`src/rtl/serial_subtractor_if.sv`:
```
// serial_subtractor_if: START/DONE handshake, operands and flagged result of the serial subtractor
interface serial_subtractor_if #(parameter int WIDTH = 8);
    logic             START;
    logic [WIDTH-1:0] A;
    logic [WIDTH-1:0] B;
    logic [WIDTH-1:0] D;
    logic             Bo;
    logic             Z;
    logic             V;
    logic             BUSY;
    logic             DONE;
    modport master (output START, A, B, input D, Bo, Z, V, BUSY, DONE);
    modport slave  (input START, A, B, output D, Bo, Z, V, BUSY, DONE);
endinterface

```
`src/rtl/serial_subtractor.sv`:
```
// serial_subtractor: bit-serial D = A - B, LSB first, one full-adder cell with carry preset to 1
// Result registers D/Bo/Z/V load only on the FIN-entry edge and hold otherwise.
module serial_subtractor #(parameter int WIDTH = 8) (
    input logic CLK,
    input logic RST_N,
    serial_subtractor_if.slave bus
);
    localparam int CW = $clog2(WIDTH);
    typedef enum logic [1:0] {IDLE, SHIFT, FIN} state_t;
    state_t           state_q, state_d;
    logic [WIDTH-1:0] sa_q, sa_d, sb_q, sb_d, sd_q, sd_d, d_q, d_d;
    logic [CW-1:0]    cnt_q, cnt_d;
    logic             c_q, c_d, am_q, am_d, bm_q, bm_d;
    logic             bo_q, bo_d, z_q, z_d, v_q, v_d;
    logic             s, cy, nb;
    logic [WIDTH-1:0] sd_nx;
    always_comb begin
        nb      = ~sb_q[0];
        s       = sa_q[0] ^ nb ^ c_q;
        cy      = (sa_q[0] & nb) | (sa_q[0] & c_q) | (nb & c_q);
        sd_nx   = {s, sd_q[WIDTH-1:1]};
        state_d = state_q;
        sa_d    = sa_q;
        sb_d    = sb_q;
        sd_d    = sd_q;
        cnt_d   = cnt_q;
        c_d     = c_q;
        am_d    = am_q;
        bm_d    = bm_q;
        d_d     = d_q;
        bo_d    = bo_q;
        z_d     = z_q;
        v_d     = v_q;
        case (state_q)
            IDLE: if (bus.START) begin
                sa_d    = bus.A;
                sb_d    = bus.B;
                am_d    = bus.A[WIDTH-1];
                bm_d    = bus.B[WIDTH-1];
                c_d     = 1'b1;
                cnt_d   = '0;
                sd_d    = '0;
                state_d = SHIFT;
            end
            SHIFT: begin
                c_d   = cy;
                sd_d  = sd_nx;
                sa_d  = sa_q >> 1;
                sb_d  = sb_q >> 1;
                cnt_d = cnt_q + 1'b1;
                if (cnt_q == CW'(WIDTH - 1)) begin
                    state_d = FIN;
                    d_d     = sd_nx;
                    bo_d    = ~cy;
                    z_d     = (sd_nx == '0);
                    // s is the result MSB on this last bit
                    v_d     = (am_q != bm_q) & (s != am_q);
                end
            end
            FIN:     state_d = IDLE;
            default: state_d = IDLE;
        endcase
    end
    always_ff @(posedge CLK or negedge RST_N) begin
        if (!RST_N) begin
            state_q <= IDLE;
            sa_q    <= '0;
            sb_q    <= '0;
            sd_q    <= '0;
            cnt_q   <= '0;
            c_q     <= 1'b0;
            am_q    <= 1'b0;
            bm_q    <= 1'b0;
            d_q     <= '0;
            bo_q    <= 1'b0;
            z_q     <= 1'b0;
            v_q     <= 1'b0;
        end else begin
            state_q <= state_d;
            sa_q    <= sa_d;
            sb_q    <= sb_d;
            sd_q    <= sd_d;
            cnt_q   <= cnt_d;
            c_q     <= c_d;
            am_q    <= am_d;
            bm_q    <= bm_d;
            d_q     <= d_d;
            bo_q    <= bo_d;
            z_q     <= z_d;
            v_q     <= v_d;
        end
    end
    assign bus.D    = d_q;
    assign bus.Bo   = bo_q;
    assign bus.Z    = z_q;
    assign bus.V    = v_q;
    assign bus.BUSY = (state_q == SHIFT);
    assign bus.DONE = (state_q == FIN);
endmodule
```
`src/flat_wrapper.sv`:
```
// flat-port wrapper written by rule: the top's interface ports become plain ports
module serial_subtractor_flat 
#(parameter int WIDTH = 8)
  (CLK, RST_N, bus_START, bus_A, bus_B, bus_D, bus_Bo, bus_Z, bus_V, bus_BUSY, bus_DONE);
  serial_subtractor_if #(.WIDTH(WIDTH)) bus_i ();
  input logic CLK;
  input logic RST_N;
  input wire logic [$bits(bus_i.START)-1:0] bus_START;
  input wire logic [$bits(bus_i.A)-1:0] bus_A;
  input wire logic [$bits(bus_i.B)-1:0] bus_B;
  output wire logic [$bits(bus_i.D)-1:0] bus_D;
  output wire logic [$bits(bus_i.Bo)-1:0] bus_Bo;
  output wire logic [$bits(bus_i.Z)-1:0] bus_Z;
  output wire logic [$bits(bus_i.V)-1:0] bus_V;
  output wire logic [$bits(bus_i.BUSY)-1:0] bus_BUSY;
  output wire logic [$bits(bus_i.DONE)-1:0] bus_DONE;
  assign bus_i.START = bus_START;
  assign bus_i.A = bus_A;
  assign bus_i.B = bus_B;
  assign bus_D = bus_i.D;
  assign bus_Bo = bus_i.Bo;
  assign bus_Z = bus_i.Z;
  assign bus_V = bus_i.V;
  assign bus_BUSY = bus_i.BUSY;
  assign bus_DONE = bus_i.DONE;
  serial_subtractor #(.WIDTH(WIDTH)) u_core (.CLK(CLK), .RST_N(RST_N), .bus(bus_i));
endmodule
```
`config.mk`:
```
export PLATFORM = asap7
export DESIGN_NAME = serial_subtractor_flat
export DESIGN_NICKNAME = d
export VERILOG_FILES = /design/src/rtl/serial_subtractor_if.sv /design/src/rtl/serial_subtractor.sv /design/src/flat_wrapper.sv
export SDC_FILE = /design/constraint.sdc
export NUM_CORES = 1
export LEC_CHECK = 0
export BUFFER_PORTS_ARGS = -buffer_cell BUFx2_ASAP7_75t_R
export CAP_MARGIN = 20
export CORE_MARGIN = 2
export CORE_UTILIZATION = 40
export CORNER = BC
export DETAILED_ROUTE_END_ITERATION = 10
export PLACE_DENSITY = 0.59
export RECOVER_POWER = 50
export SYNTH_ARGS = -nofsm -noshare
export SYNTH_HDL_FRONTEND = slang
export SYNTH_SLANG_ARGS = --single-unit
```
`constraint.sdc`:
```
# times in ps, capacitances in fF
create_clock -name CLK -period 280 [get_ports CLK]
set_input_delay 56 -clock CLK [delete_from_list [all_inputs] [get_ports CLK]]
set_output_delay 56 -clock CLK [all_outputs]
set_load 5 [all_outputs]
```
* Word level (Yosys, flattened, before mapping)
Cells that the tools add are included.
** Word-level totals
- Register bits after elaboration :: 43
- Output and inout bits :: 13
- Word-level logic and storage cells :: 50
** Cells by class
- $add $sub $neg :: 1
- Eq/ne operators :: 7
- Mux-type cells :: 13
- Bitwise gates (word level) :: 10
- Reduce and logical (&&, ||, !) cells :: 7
** Operators with widths (count)
- case mux 8 bit (2 select lines) :: 3
- 2-to-1 mux 8 bit :: 3
- logical NOT 8 bit :: 1
- AND reduction 2 bit :: 4
- case mux 3 bit (2 select lines) :: 1
- bitwise AND 1 bit :: 4
- 2-to-1 mux 2 bit :: 2
- case mux 2 bit (2 select lines) :: 1
- adder 3 x 1 -> 3 bit (second input constant) :: 1
- equality test 3 bit (second input constant) :: 1
- 2-to-1 mux 3 bit :: 1
- equality test 2 x 1 -> 1 bit (second input constant) :: 1
- equality test 2 bit (second input constant) :: 1
- logical NOT 2 bit :: 1
- != test 1 bit :: 2
- != test 2 x 1 -> 1 bit (second input constant) :: 1
- != test 2 bit (second input constant) :: 1
- inverter 1 bit :: 2
- bitwise OR 1 bit :: 2
- case mux 1 bit (2 select lines) :: 1
- nonzero test 2 bit :: 1
- XOR 1 bit :: 2
- 2-to-1 mux 1 bit :: 1

* Depth between registers and ports, before layout
Gate-level depths: netlist (run 1).
- Word-level depth :: 5
- Gate-level depth with buffers :: 7
- Depth with buffers taken out :: 6

* Least setup slack after synthesis (run 1)
Ideal clock, no wire load.
- Path type :: register -> register
- Start :: register u_core.sb_q[0]
- End :: register u_core.z_q (netlist: u_core.bus.Z)
- Setup time :: 14.7 ps
- Data arrival time :: 170.6 ps
- Path slack :: 94.7 ps
- Cell stages (with the launch flop) :: 7
- Clock period less this slack :: 185.3 ps
- Cells stage by stage :: DFFASRHQNx1 > INVx1 > FAx1 > INVx1 > AND4x1 > AND3x1 > AO21x2
** Between the ends
- Word-level cells in the longest chain between the ends :: 4
** Ends and longest elaborated chain
- start: declaration :: RTL line serial_subtractor.sv:11 : logic [WIDTH-1:0] sa_q, sa_d, sb_q, sb_d, sd_q, sd_d, d_q, d_d;
- start signal: assignment :: RTL line serial_subtractor.sv:68 : sb_q <= '0;
- start signal: assignment :: RTL line serial_subtractor.sv:81 : sb_q <= sb_d;
- inverter 1 bit :: RTL line serial_subtractor.sv:18 : nb = ~sb_q[0];
- XOR 1 bit (2 in a row) :: RTL line serial_subtractor.sv:19 : s = sa_q[0] ^ nb ^ c_q;
- named net u_core.s :: RTL line serial_subtractor.sv:15 : logic s, cy, nb;
- logical NOT 8 bit :: RTL line serial_subtractor.sv:55 : z_d = (sd_nx == '0);
- end signal: assignment :: RTL line serial_subtractor.sv:89 : z_q <= z_d;
- end: declaration :: RTL line serial_subtractor.sv:14 : logic bo_q, bo_d, z_q, z_d, v_q, v_d;
The timed path passes the listed nets, and every way through them passes these cells.
A chain may end at the register's enable or synchronous reset.

* Worst setup path after layout (run 1)
- Start :: register u_core.state_q[1]
- End :: output port bus_BUSY
** Between the ends
- Word-level cells in the longest chain between the ends :: 1
** Ends and longest elaborated chain
- start: declaration :: RTL line serial_subtractor.sv:10 : state_t state_q, state_d;
- start signal: assignment :: RTL line serial_subtractor.sv:79 : state_q <= state_d;
- equality test 2 x 1 -> 1 bit :: RTL line serial_subtractor.sv:97 : assign bus.BUSY = (state_q == SHIFT);
- end: declaration :: RTL line flat_wrapper.sv:15 : output wire logic [$bits(bus_i.BUSY)-1:0] bus_BUSY;
Every way passes these cells.

==> results.yml, run 1 <==
outcome:
  status: "completed"
synth:
  yosysSeqAreaShare: 0.539
  postSynthCellCount: 191
  synthDistinctLibCells: 25
  yosysWarningCount: 1
  syn-cell-area_um2: 29.5
  ys_ff_latch: 42
  synth_area_per_cell_um2: 0.155
detailed_routing:
  drt_iter0_drc: 19
  vias_per_cell: 5.84
  drcViolationCount: 0
  firstDrtPassIters: 3
  route.detailed.wl_per_inst_um: 1.59
  num_vias: 1897
  routed_wl_um: 516
  antenna_left: 0
flow_run:
  maxCapViolations: 0
cells_and_area:
  antenna_cells: 0
  nNetsFinal: 282
  areaGrowthSynthToFinish_pct: 19.6
  drive_gt1_frac: 0.293
  utilization: 0.495
  mostFrequentLayoutCells: "DFFASRHQNx1 (42), TIEHIx1 (42), BUFx2 (37), INVx1 (32), OR3x1 (15)"
grt:
  grt_pass1_vias: 1780
  grt_pass1_wl_um: 869
  grt_max_degree: 43
  grt_overflow: 0
  grtUsageTotal: 0.0410
clock_network:
  cts.reportedPaths.clkPinSlew_ps: 28
  cts_root_buffer: "BUFx2"
  tritoncts: "built"
  clk_latency_ps: 40
  clock_path_buffers: 2
  cts_setup_buffers: 0
  cts-resized-gates: 0
  cts.hold.buffers_added: 0
  htreeDepth: 2
  cts_num_sinks: 42
  cts_buffers: 5
worst_setup_path:
  crit_required_ps: 224
  crit_slowest_cell: "DFFASRHQNx1"
  slowest_delay_ps: 63
  crit_type: "flip-flop to output port"
  cp.arrival_ps: 187
  critPathMaxFanout: 15
  worstPathBufferInverterCount: 2
  crit_path_start_kind: "flip-flop"
  crit_path_cell_trace: "NAND2x1 -> INVx1 -> BUFx2"
  cp-end-kind: "output port"
  critPathTopFamily: "buffers and inverters"
placed_design:
  portBuffers: 31
  hpwlAfterDp_um: 377
  finalWeightedCongestion: 0.524
pwr:
  p_leak_nw: 14.8
  p_int_uw: 731
  p_per_area_mw_per_mm2: 34600
  irDropWorstVdd_v: 0.00568
  comb_power_share: 0.490
  clockPowerShare: 0.116
  switching_share: 0.402
  netSwitchingPower_uw: 491
  pwr-share-seq: 0.394
die:
  core_area_um2: 71.4
  die_h_um: 12.6
  start_util: 0.414
  io_pins: 32
  die_w_um: 12.6
  die_area_um2: 159
  rows: 31
hold_path:
  hp-class: "primary input to flip-flop"
sta:
  tightest_slew_ps: 149
  slew_viol_final: 0
  final-setup-viol-count: 0
  slew_headroom: 0.536
  hold_viol: 0
  timing.fmax_mhz: 4110
  period_needed_ps: 243
  finalCritPeriodShare: 0.869
  finalSetupTns_ps: 0
  worst_clock_skew_ps: 3.67
  rsz0062_at_grt: "no"
==> cells in the mapped netlist, drive strengths merged <==
library cell / n / area, um2
OR3: 15 / 1.31
AO21: 6 / 0.554
AND4: 2 / 0.204
AND3: 5 / 0.437
NAND2: 12 / 1.05
DFFASRHQN: 42 / 15.9
FA: 1 / 0.204
OAI21: 8 / 0.933
BUF: 11 / 1.18
OR2: 1 / 0.175
INV: 35 / 1.59
OAI22: 7 / 1.02
AOI21: 13 / 1.52
OA21: 13 / 1.33
NOR2: 1 / 0.0875
TIEHI: 1 / 0.0437
OA211: 13 / 1.52
OR4: 2 / 0.204
AND2: 3 / 0.262
==> cell families after synthesis <==
group,after synthesis,synth area share
flops,42,0.539
fa+ha+maj,1,0.00691
compound gates,60,0.232
other cells,1,0.00148
simple gates,41,0.126
buf+inv,46,0.0938
==> flip-flops by register name (all words and copies together) (netlist names) <==
register,cells
u_core.bus.Bo,1
u_core.am_q,1
u_core.bm_q,1
u_core.sb_q,8
u_core.sd_q,7
u_core.state_q,2
u_core.bus.D,8
u_core.c_q,1
u_core.sa_q,8
u_core.bus.V,1
u_core.cnt_q,3
u_core.bus.Z,1
==> power by group through the flow <==
stage                     sequential, mW  clock (mW)  combinational, mW
after floorplan                    0.473           0              0.551
after global placement             0.491           0              0.601
after detailed placement           0.490           0              0.604
after CTS                          0.482       0.145              0.605
after global routing               0.490       0.152              0.630
final                              0.482       0.142              0.598
==> worst paths after layout <==
path	startpoint	to	slack (ps)	cells past startpoint
max in group asynchronous	RST_N	u_core.sd_q[4]	211	1
max	u_core.state_q[1]	bus_BUSY	37	3
min reg2reg	u_core.sb_q[7]	u_core.sb_q[7]	39	1
max reg2reg	u_core.state_q[0]	u_core.bus.Z	71	6
min in group asynchronous	RST_N	u_core.sb_q[2]	31	1
min	bus_A[7]	u_core.am_q	30	3
==> layer usage <==
| metal | track usage | wire length (um) |
|---|---|---|
| M6 | 0 | 0 |
| M5 | 0.0178 | 28 |
| M7 | 0 | 0 |
| M3 | 0.0734 | 236 |
| M2 | 0.0943 | 218 |
| M4 | 0.0164 | 32 |
==> per-stage QoR <==
step	area [um2]	hold WS [ps]	setup slack [ps]	cells	total power, mW
floorplan	31.3	36.9	94.7	232	1.02
global placement	34.5	38.1	83.6	317	1.09
detailed placement	34.5	38.5	80.7	317	1.09
CTS	35.3	28.0	35.7	325	1.23
global route	35.3	27.2	27.2	325	1.27
finish	35.3	29.5	36.6	325	1.22
==> worst min-delay path: stages <==
cell and delay (ps):
BUFx2 11, NAND2x1 11, OAI21x1 6
==> layout make-up <==
cell class	count	area, um2
fillers	405	36.1
clock buffers	7	0.773
flip-flops and latches	42	15.9
well taps	62	1.81
tie cells	42	1.84
clock inverters	1	0.0875
repair buffers	34	2.51
multi-input cells	102	10.8
inverters	35	1.59
Power figures use the tool's default switching activity.
==> run 2: changes to the inputs <==
--- a/config.mk
+++ b/config.mk
@@ -11,7 +11,7 @@
 export CORE_UTILIZATION = 40
 export CORNER = BC
 export DETAILED_ROUTE_END_ITERATION = 10
-export PLACE_DENSITY = 0.59
+export PLACE_DENSITY = 0.6
 export RECOVER_POWER = 50
 export SYNTH_ARGS = -nofsm -noshare
 export SYNTH_HDL_FRONTEND = slang
==> run 2 against run 1 <==
Routed wire length is 3.5% higher. Hold slack worse by 0.65 ps. Total power is 0.48% lower. Combinational power about the same. Cell count did not move. Sequential share of layout area grew 0.11 points. Setup slack better by 0.10 ps. Non-clock buffer count unchanged. Maximum frequency is essentially flat. Critical path depth up 1. Critical path type unchanged. Critical endpoint unchanged. Largest power group unchanged.
==> results.yml, run 2 (synthesis results as in run 1) <==
outcome:
  status: "completed"
detailed_routing:
  antenna_left: 0
  vias_per_cell: 6.03
  routed_wl_um: 534
  wl_m2_um: 225
  drt_iter0_drc: 55
  num_vias: 1959
  wl_m3_um: 246
  drcViolationCount: 0
  firstDrtPassIters: 2
  highest_layer: "M5"
  routed-wl-m4_um: 34
  route.detailed.wl_per_inst_um: 1.64
flow_run:
  maxCapViolations: 0
cells_and_area:
  drive_gt1_frac: 0.289
  antenna_cells: 0
  nNetsFinal: 282
  final_area_um2: 35.2
  areaGrowthSynthToFinish_pct: 19.3
  mostFrequentLayoutCells: "DFFASRHQNx1 (42), TIEHIx1 (42), BUFx2 (37), INVx1 (33), OR3x1 (15)"
pwr:
  comb_power_share: 0.490
  p_leak_nw: 14.7
  p_int_uw: 723
  p_per_area_mw_per_mm2: 34500
  netSwitchingPower_uw: 493
  pwr-share-seq: 0.400
  clockPowerShare: 0.110
  switching_share: 0.406
  power.total_mw: 1.22
  irDropWorstVdd_v: 0.00603
die:
  die_area_um2: 159
  rows: 31
  io_pins: 32
  die_h_um: 12.6
  die_w_um: 12.6
  start_util: 0.414
  core_area_um2: 71.4
worst_setup_path:
  reg2reg_depth: 4
  critPathMaxFanout: 11
  cp-end-kind: "output port"
  crit_required_ps: 224
  crit_path_start_kind: "flip-flop"
  crit_type: "flip-flop to output port"
  cp.arrival_ps: 187
clock_network:
  clk_latency_ps: 40
  htreeDepth: 2
  clock_path_buffers: 2
  cts.reportedPaths.clkPinSlew_ps: 30
  tritoncts: "built"
  cts-resized-gates: 0
  cts_num_sinks: 42
  cts_setup_buffers: 0
  cts_buffers: 5
  cts_root_buffer: "BUFx2"
  cts.hold.buffers_added: 0
grt:
  grtUsageTotal: 0.0416
  grt_overflow: 0
  grt_pass1_wl_um: 876
  grt_max_degree: 43
  grt_pass1_vias: 1769
sta:
  worst_clock_skew_ps: 4.10
  worst_slack_ps: 36.7
  slew_viol_final: 0
  finalSetupTns_ps: 0
  rsz0062_at_grt: "no"
  final-setup-viol-count: 0
  fin_hold_ws_ps: 28.9
  tightest_slew_ps: 158
  hold_viol: 0
  finalCritPeriodShare: 0.869
  slew_headroom: 0.506
  period_needed_ps: 243
  timing.fmax_mhz: 4110
placed_design:
  placed_area_um2: 34.5
  hpwlAfterDp_um: 385
  portBuffers: 31
  finalWeightedCongestion: 0.528
  place_ws_ps: 79.4
hold_path:
  hp-class: "primary input to async pin"
-- run 2: changes by cell type in the layout (fill, tap and decap cells not counted) --
cell	change
INVx1	+1
INVx5	+1
BUFx8	-1
BUFx3	+1
INVx4	-1
INVx2	-1
-- run 2: per-layer routing --
| metal | GRT usage | vias up |
|---|---|---|
| M5 | 0.0168 | 0 |
| M4 | 0.0164 | 36 |
| M2 | 0.0954 | 1107 |
| M7 | 0 | - |
| M1 | - | 731 |
| M3 | 0.0756 | 85 |
| M6 | 0 | 0 |
-- run 2: power by group through the flow --
stage          clock network (mW)  registers, mW  logic [mW]
5_1_grt                     0.143          0.493       0.627
4_1_cts                     0.136          0.487       0.602
6_report                    0.133          0.486       0.597
2_1_floorplan                   0          0.473       0.551
3_3_place_gp                    0          0.495       0.598
3_5_place_dp                    0          0.495       0.601
-- run 2: layout make-up --
class	count	area [um2]
clock inverter	1	0.102
inverter	35	1.57
multi-input combinational	102	10.8
clock buffer	7	0.671
timing repair buffer	34	2.52
fill	435	36.2
tap	62	1.81
tie	42	1.84
sequential	42	15.9
-- run 2: through the flow --
| step | util | std cells |
|---|---|---|
| 3_5_place_dp | 0.483 | 317 |
| 6_report | 0.493 | 325 |
| 2_1_floorplan | - | 232 |
| 3_3_place_gp | 0.483 | 317 |
| 5_1_grt | 0.493 | 325 |
| 4_1_cts | 0.494 | 325 |
-- run 2: worst max-delay path, cell delays in order (launching register included) --
cell and delay [ps]:
DFFASRHQNx1 69, INVx1 25, NAND2x1 19, INVx1 11
BUFx2 21
-- run 2: worst paths after layout --
path	from	to	slack (ps)
hold reg to reg	u_core.sb_q[7]	u_core.sb_q[7]	38
min in group CLK	bus_B[7]	u_core.bm_q	30
setup / recovery	u_core.state_q[0]	bus_BUSY	37
setup reg to reg	u_core.state_q[0]	u_core.sb_q[5]	62
max in group asynchronous	RST_N	u_core.sa_q[2]	206
hold / removal	RST_N	u_core.bus.D[7]	29
==> run 3: changes to the inputs <==
==> constraint.sdc (replaced) <==
# times in ps, capacitances in fF
create_clock -name CLK -period 250 [get_ports CLK]
set_input_delay 50 -clock CLK [delete_from_list [all_inputs] [get_ports CLK]]
set_output_delay 50 -clock CLK [all_outputs]
set_load 5 [all_outputs]
==> run 3 against run 2 <==
Global-route usage grew 0.087 points. Clock power fell by 3%. Flip-flop and latch count unchanged. Clock-buffer cell count down 1. Cell count unchanged. Critical path depth is the same. Largest cell class unchanged. Critical endpoint unchanged. Clock skew down 0.19 ps. Via count fell by 0.87%.
==> results.yml, run 3 (synthesis results as in run 1) <==
clock_network:
  tritoncts: "built"
  clk_latency_ps: 40
  cts.hold.buffers_added: 0
  cts_setup_buffers: 0
  clock_path_buffers: 2
  cts-resized-gates: 0
  htreeDepth: 2
  cts_buffers: 5
  cts.reportedPaths.clkPinSlew_ps: 28
  cts_num_sinks: 42
  cts_root_buffer: "BUFx2"
detailed_routing:
  drt_iter0_drc: 45
  routed_wl_um: 550
  route.detailed.wl_per_inst_um: 1.69
  num_vias: 1942
  vias_per_cell: 5.98
  firstDrtPassIters: 3
  antenna_left: 0
  drcViolationCount: 0
cells_and_area:
  nNetsFinal: 283
  antenna_cells: 0
  mostFrequentLayoutCells: "DFFASRHQNx1 (42), TIEHIx1 (42), BUFx2 (37), INVx1 (33), OR3x1 (15)"
  areaGrowthSynthToFinish_pct: 19.0
  final_area_um2: 35.2
  drive_gt1_frac: 0.289
placed_design:
  placed_area_um2: 34.6
  portBuffers: 31
  hpwlAfterDp_um: 392
  finalWeightedCongestion: 0.513
  place_ws_ps: 51.3
sta:
  worst_slack_ps: 16.5
  worst_clock_skew_ps: 3.91
  rsz0062_at_grt: "no"
  slew_viol_final: 0
  timing.fmax_mhz: 4280
  tightest_slew_ps: 138
  finalSetupTns_ps: 0
  final-setup-viol-count: 0
  period_needed_ps: 233
  finalCritPeriodShare: 0.934
  hold_viol: 0
  slew_headroom: 0.567
pwr:
  pwr-share-seq: 0.404
  p_leak_nw: 14.6
  comb_power_share: 0.500
  clockPowerShare: 0.096
  p_per_area_mw_per_mm2: 38300
  netSwitchingPower_uw: 551
  switching_share: 0.409
  irDropWorstVdd_v: 0.00601
  power.total_mw: 1.35
  p_int_uw: 795
worst_setup_path:
  crit_type: "flip-flop to output port"
  critPathMaxFanout: 8
  cp-end-kind: "output port"
  cp.arrival_ps: 183
  crit_required_ps: 200
  crit_path_start_kind: "flip-flop"
grt:
  grt_pass1_vias: 1811
  grtUsageTotal: 0.0424
  grt_pass1_wl_um: 888
  grt_max_degree: 43
  grt_overflow: 0
die:
  die_h_um: 12.6
  die_w_um: 12.6
  die_area_um2: 159
  core_area_um2: 71.4
  rows: 31
  io_pins: 32
  start_util: 0.414
outcome:
  status: "completed"
hold_path:
  hp-class: "primary input to flip-flop"
flow_run:
  maxCapViolations: 0
-- run 3: cell types whose count changed in the layout (fill, tap and decap cells not counted) --
cell / previous run / this run
BUFx12: 1 / 0
BUFx8: 0 / 1
INVx3: 1 / 2
INVx5: 1 / 0
-- run 3: power groups by stage --
stage               logic [mW]  clock network (mW)  registers, mW
floorplan                0.617                   0          0.530
global placement         0.673                   0          0.552
detailed placement       0.679                   0          0.553
CTS                      0.680               0.132          0.544
global route             0.709               0.138          0.553
finish                   0.673               0.129          0.544
-- run 3: cell type report --
class,instances,area (um2)
Clock buffer,6,0.539
Tap cell,62,1.81
Tie cell,42,1.84
Inverter,35,1.57
Fill cell,417,36.3
Multi-Input combinational cell,102,10.8
Clock inverter,1,0.0729
Sequential cell,42,15.9
Timing Repair Buffer,35,2.60
-- run 3: path summary, 6_finish.rpt --
kind	from	end	slack [ps]	depth (start not counted)
setup / recovery	u_core.state_q[0]	bus_BUSY	17	4
hold / removal	bus_A[7]	u_core.sa_q[7]	24	3
setup reg to reg	u_core.state_q[0]	u_core.sb_q[4]	43	4
hold reg to reg	u_core.sb_q[7]	u_core.sb_q[7]	38	1
max in group asynchronous	RST_N	u_core.sd_q[4]	190	1
min in group asynchronous	RST_N	u_core.sb_q[3]	30	1
-- run 3: per-layer routing --
layer	track usage	vias to the layer above	wire length, um
M1	-	732	-
M2	0.0957	1097	224
M3	0.0793	84	258
M4	0.0147	29	37
M5	0.0183	0	30
M6	0	0	0
M7	0	-	0
-- run 3: worst max-delay path: stages (launching register included) --
cell and delay (ps):
DFFASRHQNx1 62, INVx1 22, NAND2x1 18, INVx1 17
BUFx2 24
-- run 3: metrics by stage --
stage / hold slack (ps) / utilization / cells
final: 23.5 / 0.492 / 325
after global routing: 21.5 / 0.492 / 325
after CTS: 22.6 / 0.493 / 325
after detailed placement: 38.4 / 0.484 / 318
after global placement: 38.1 / 0.484 / 318
after floorplan: 33.1 / - / 232
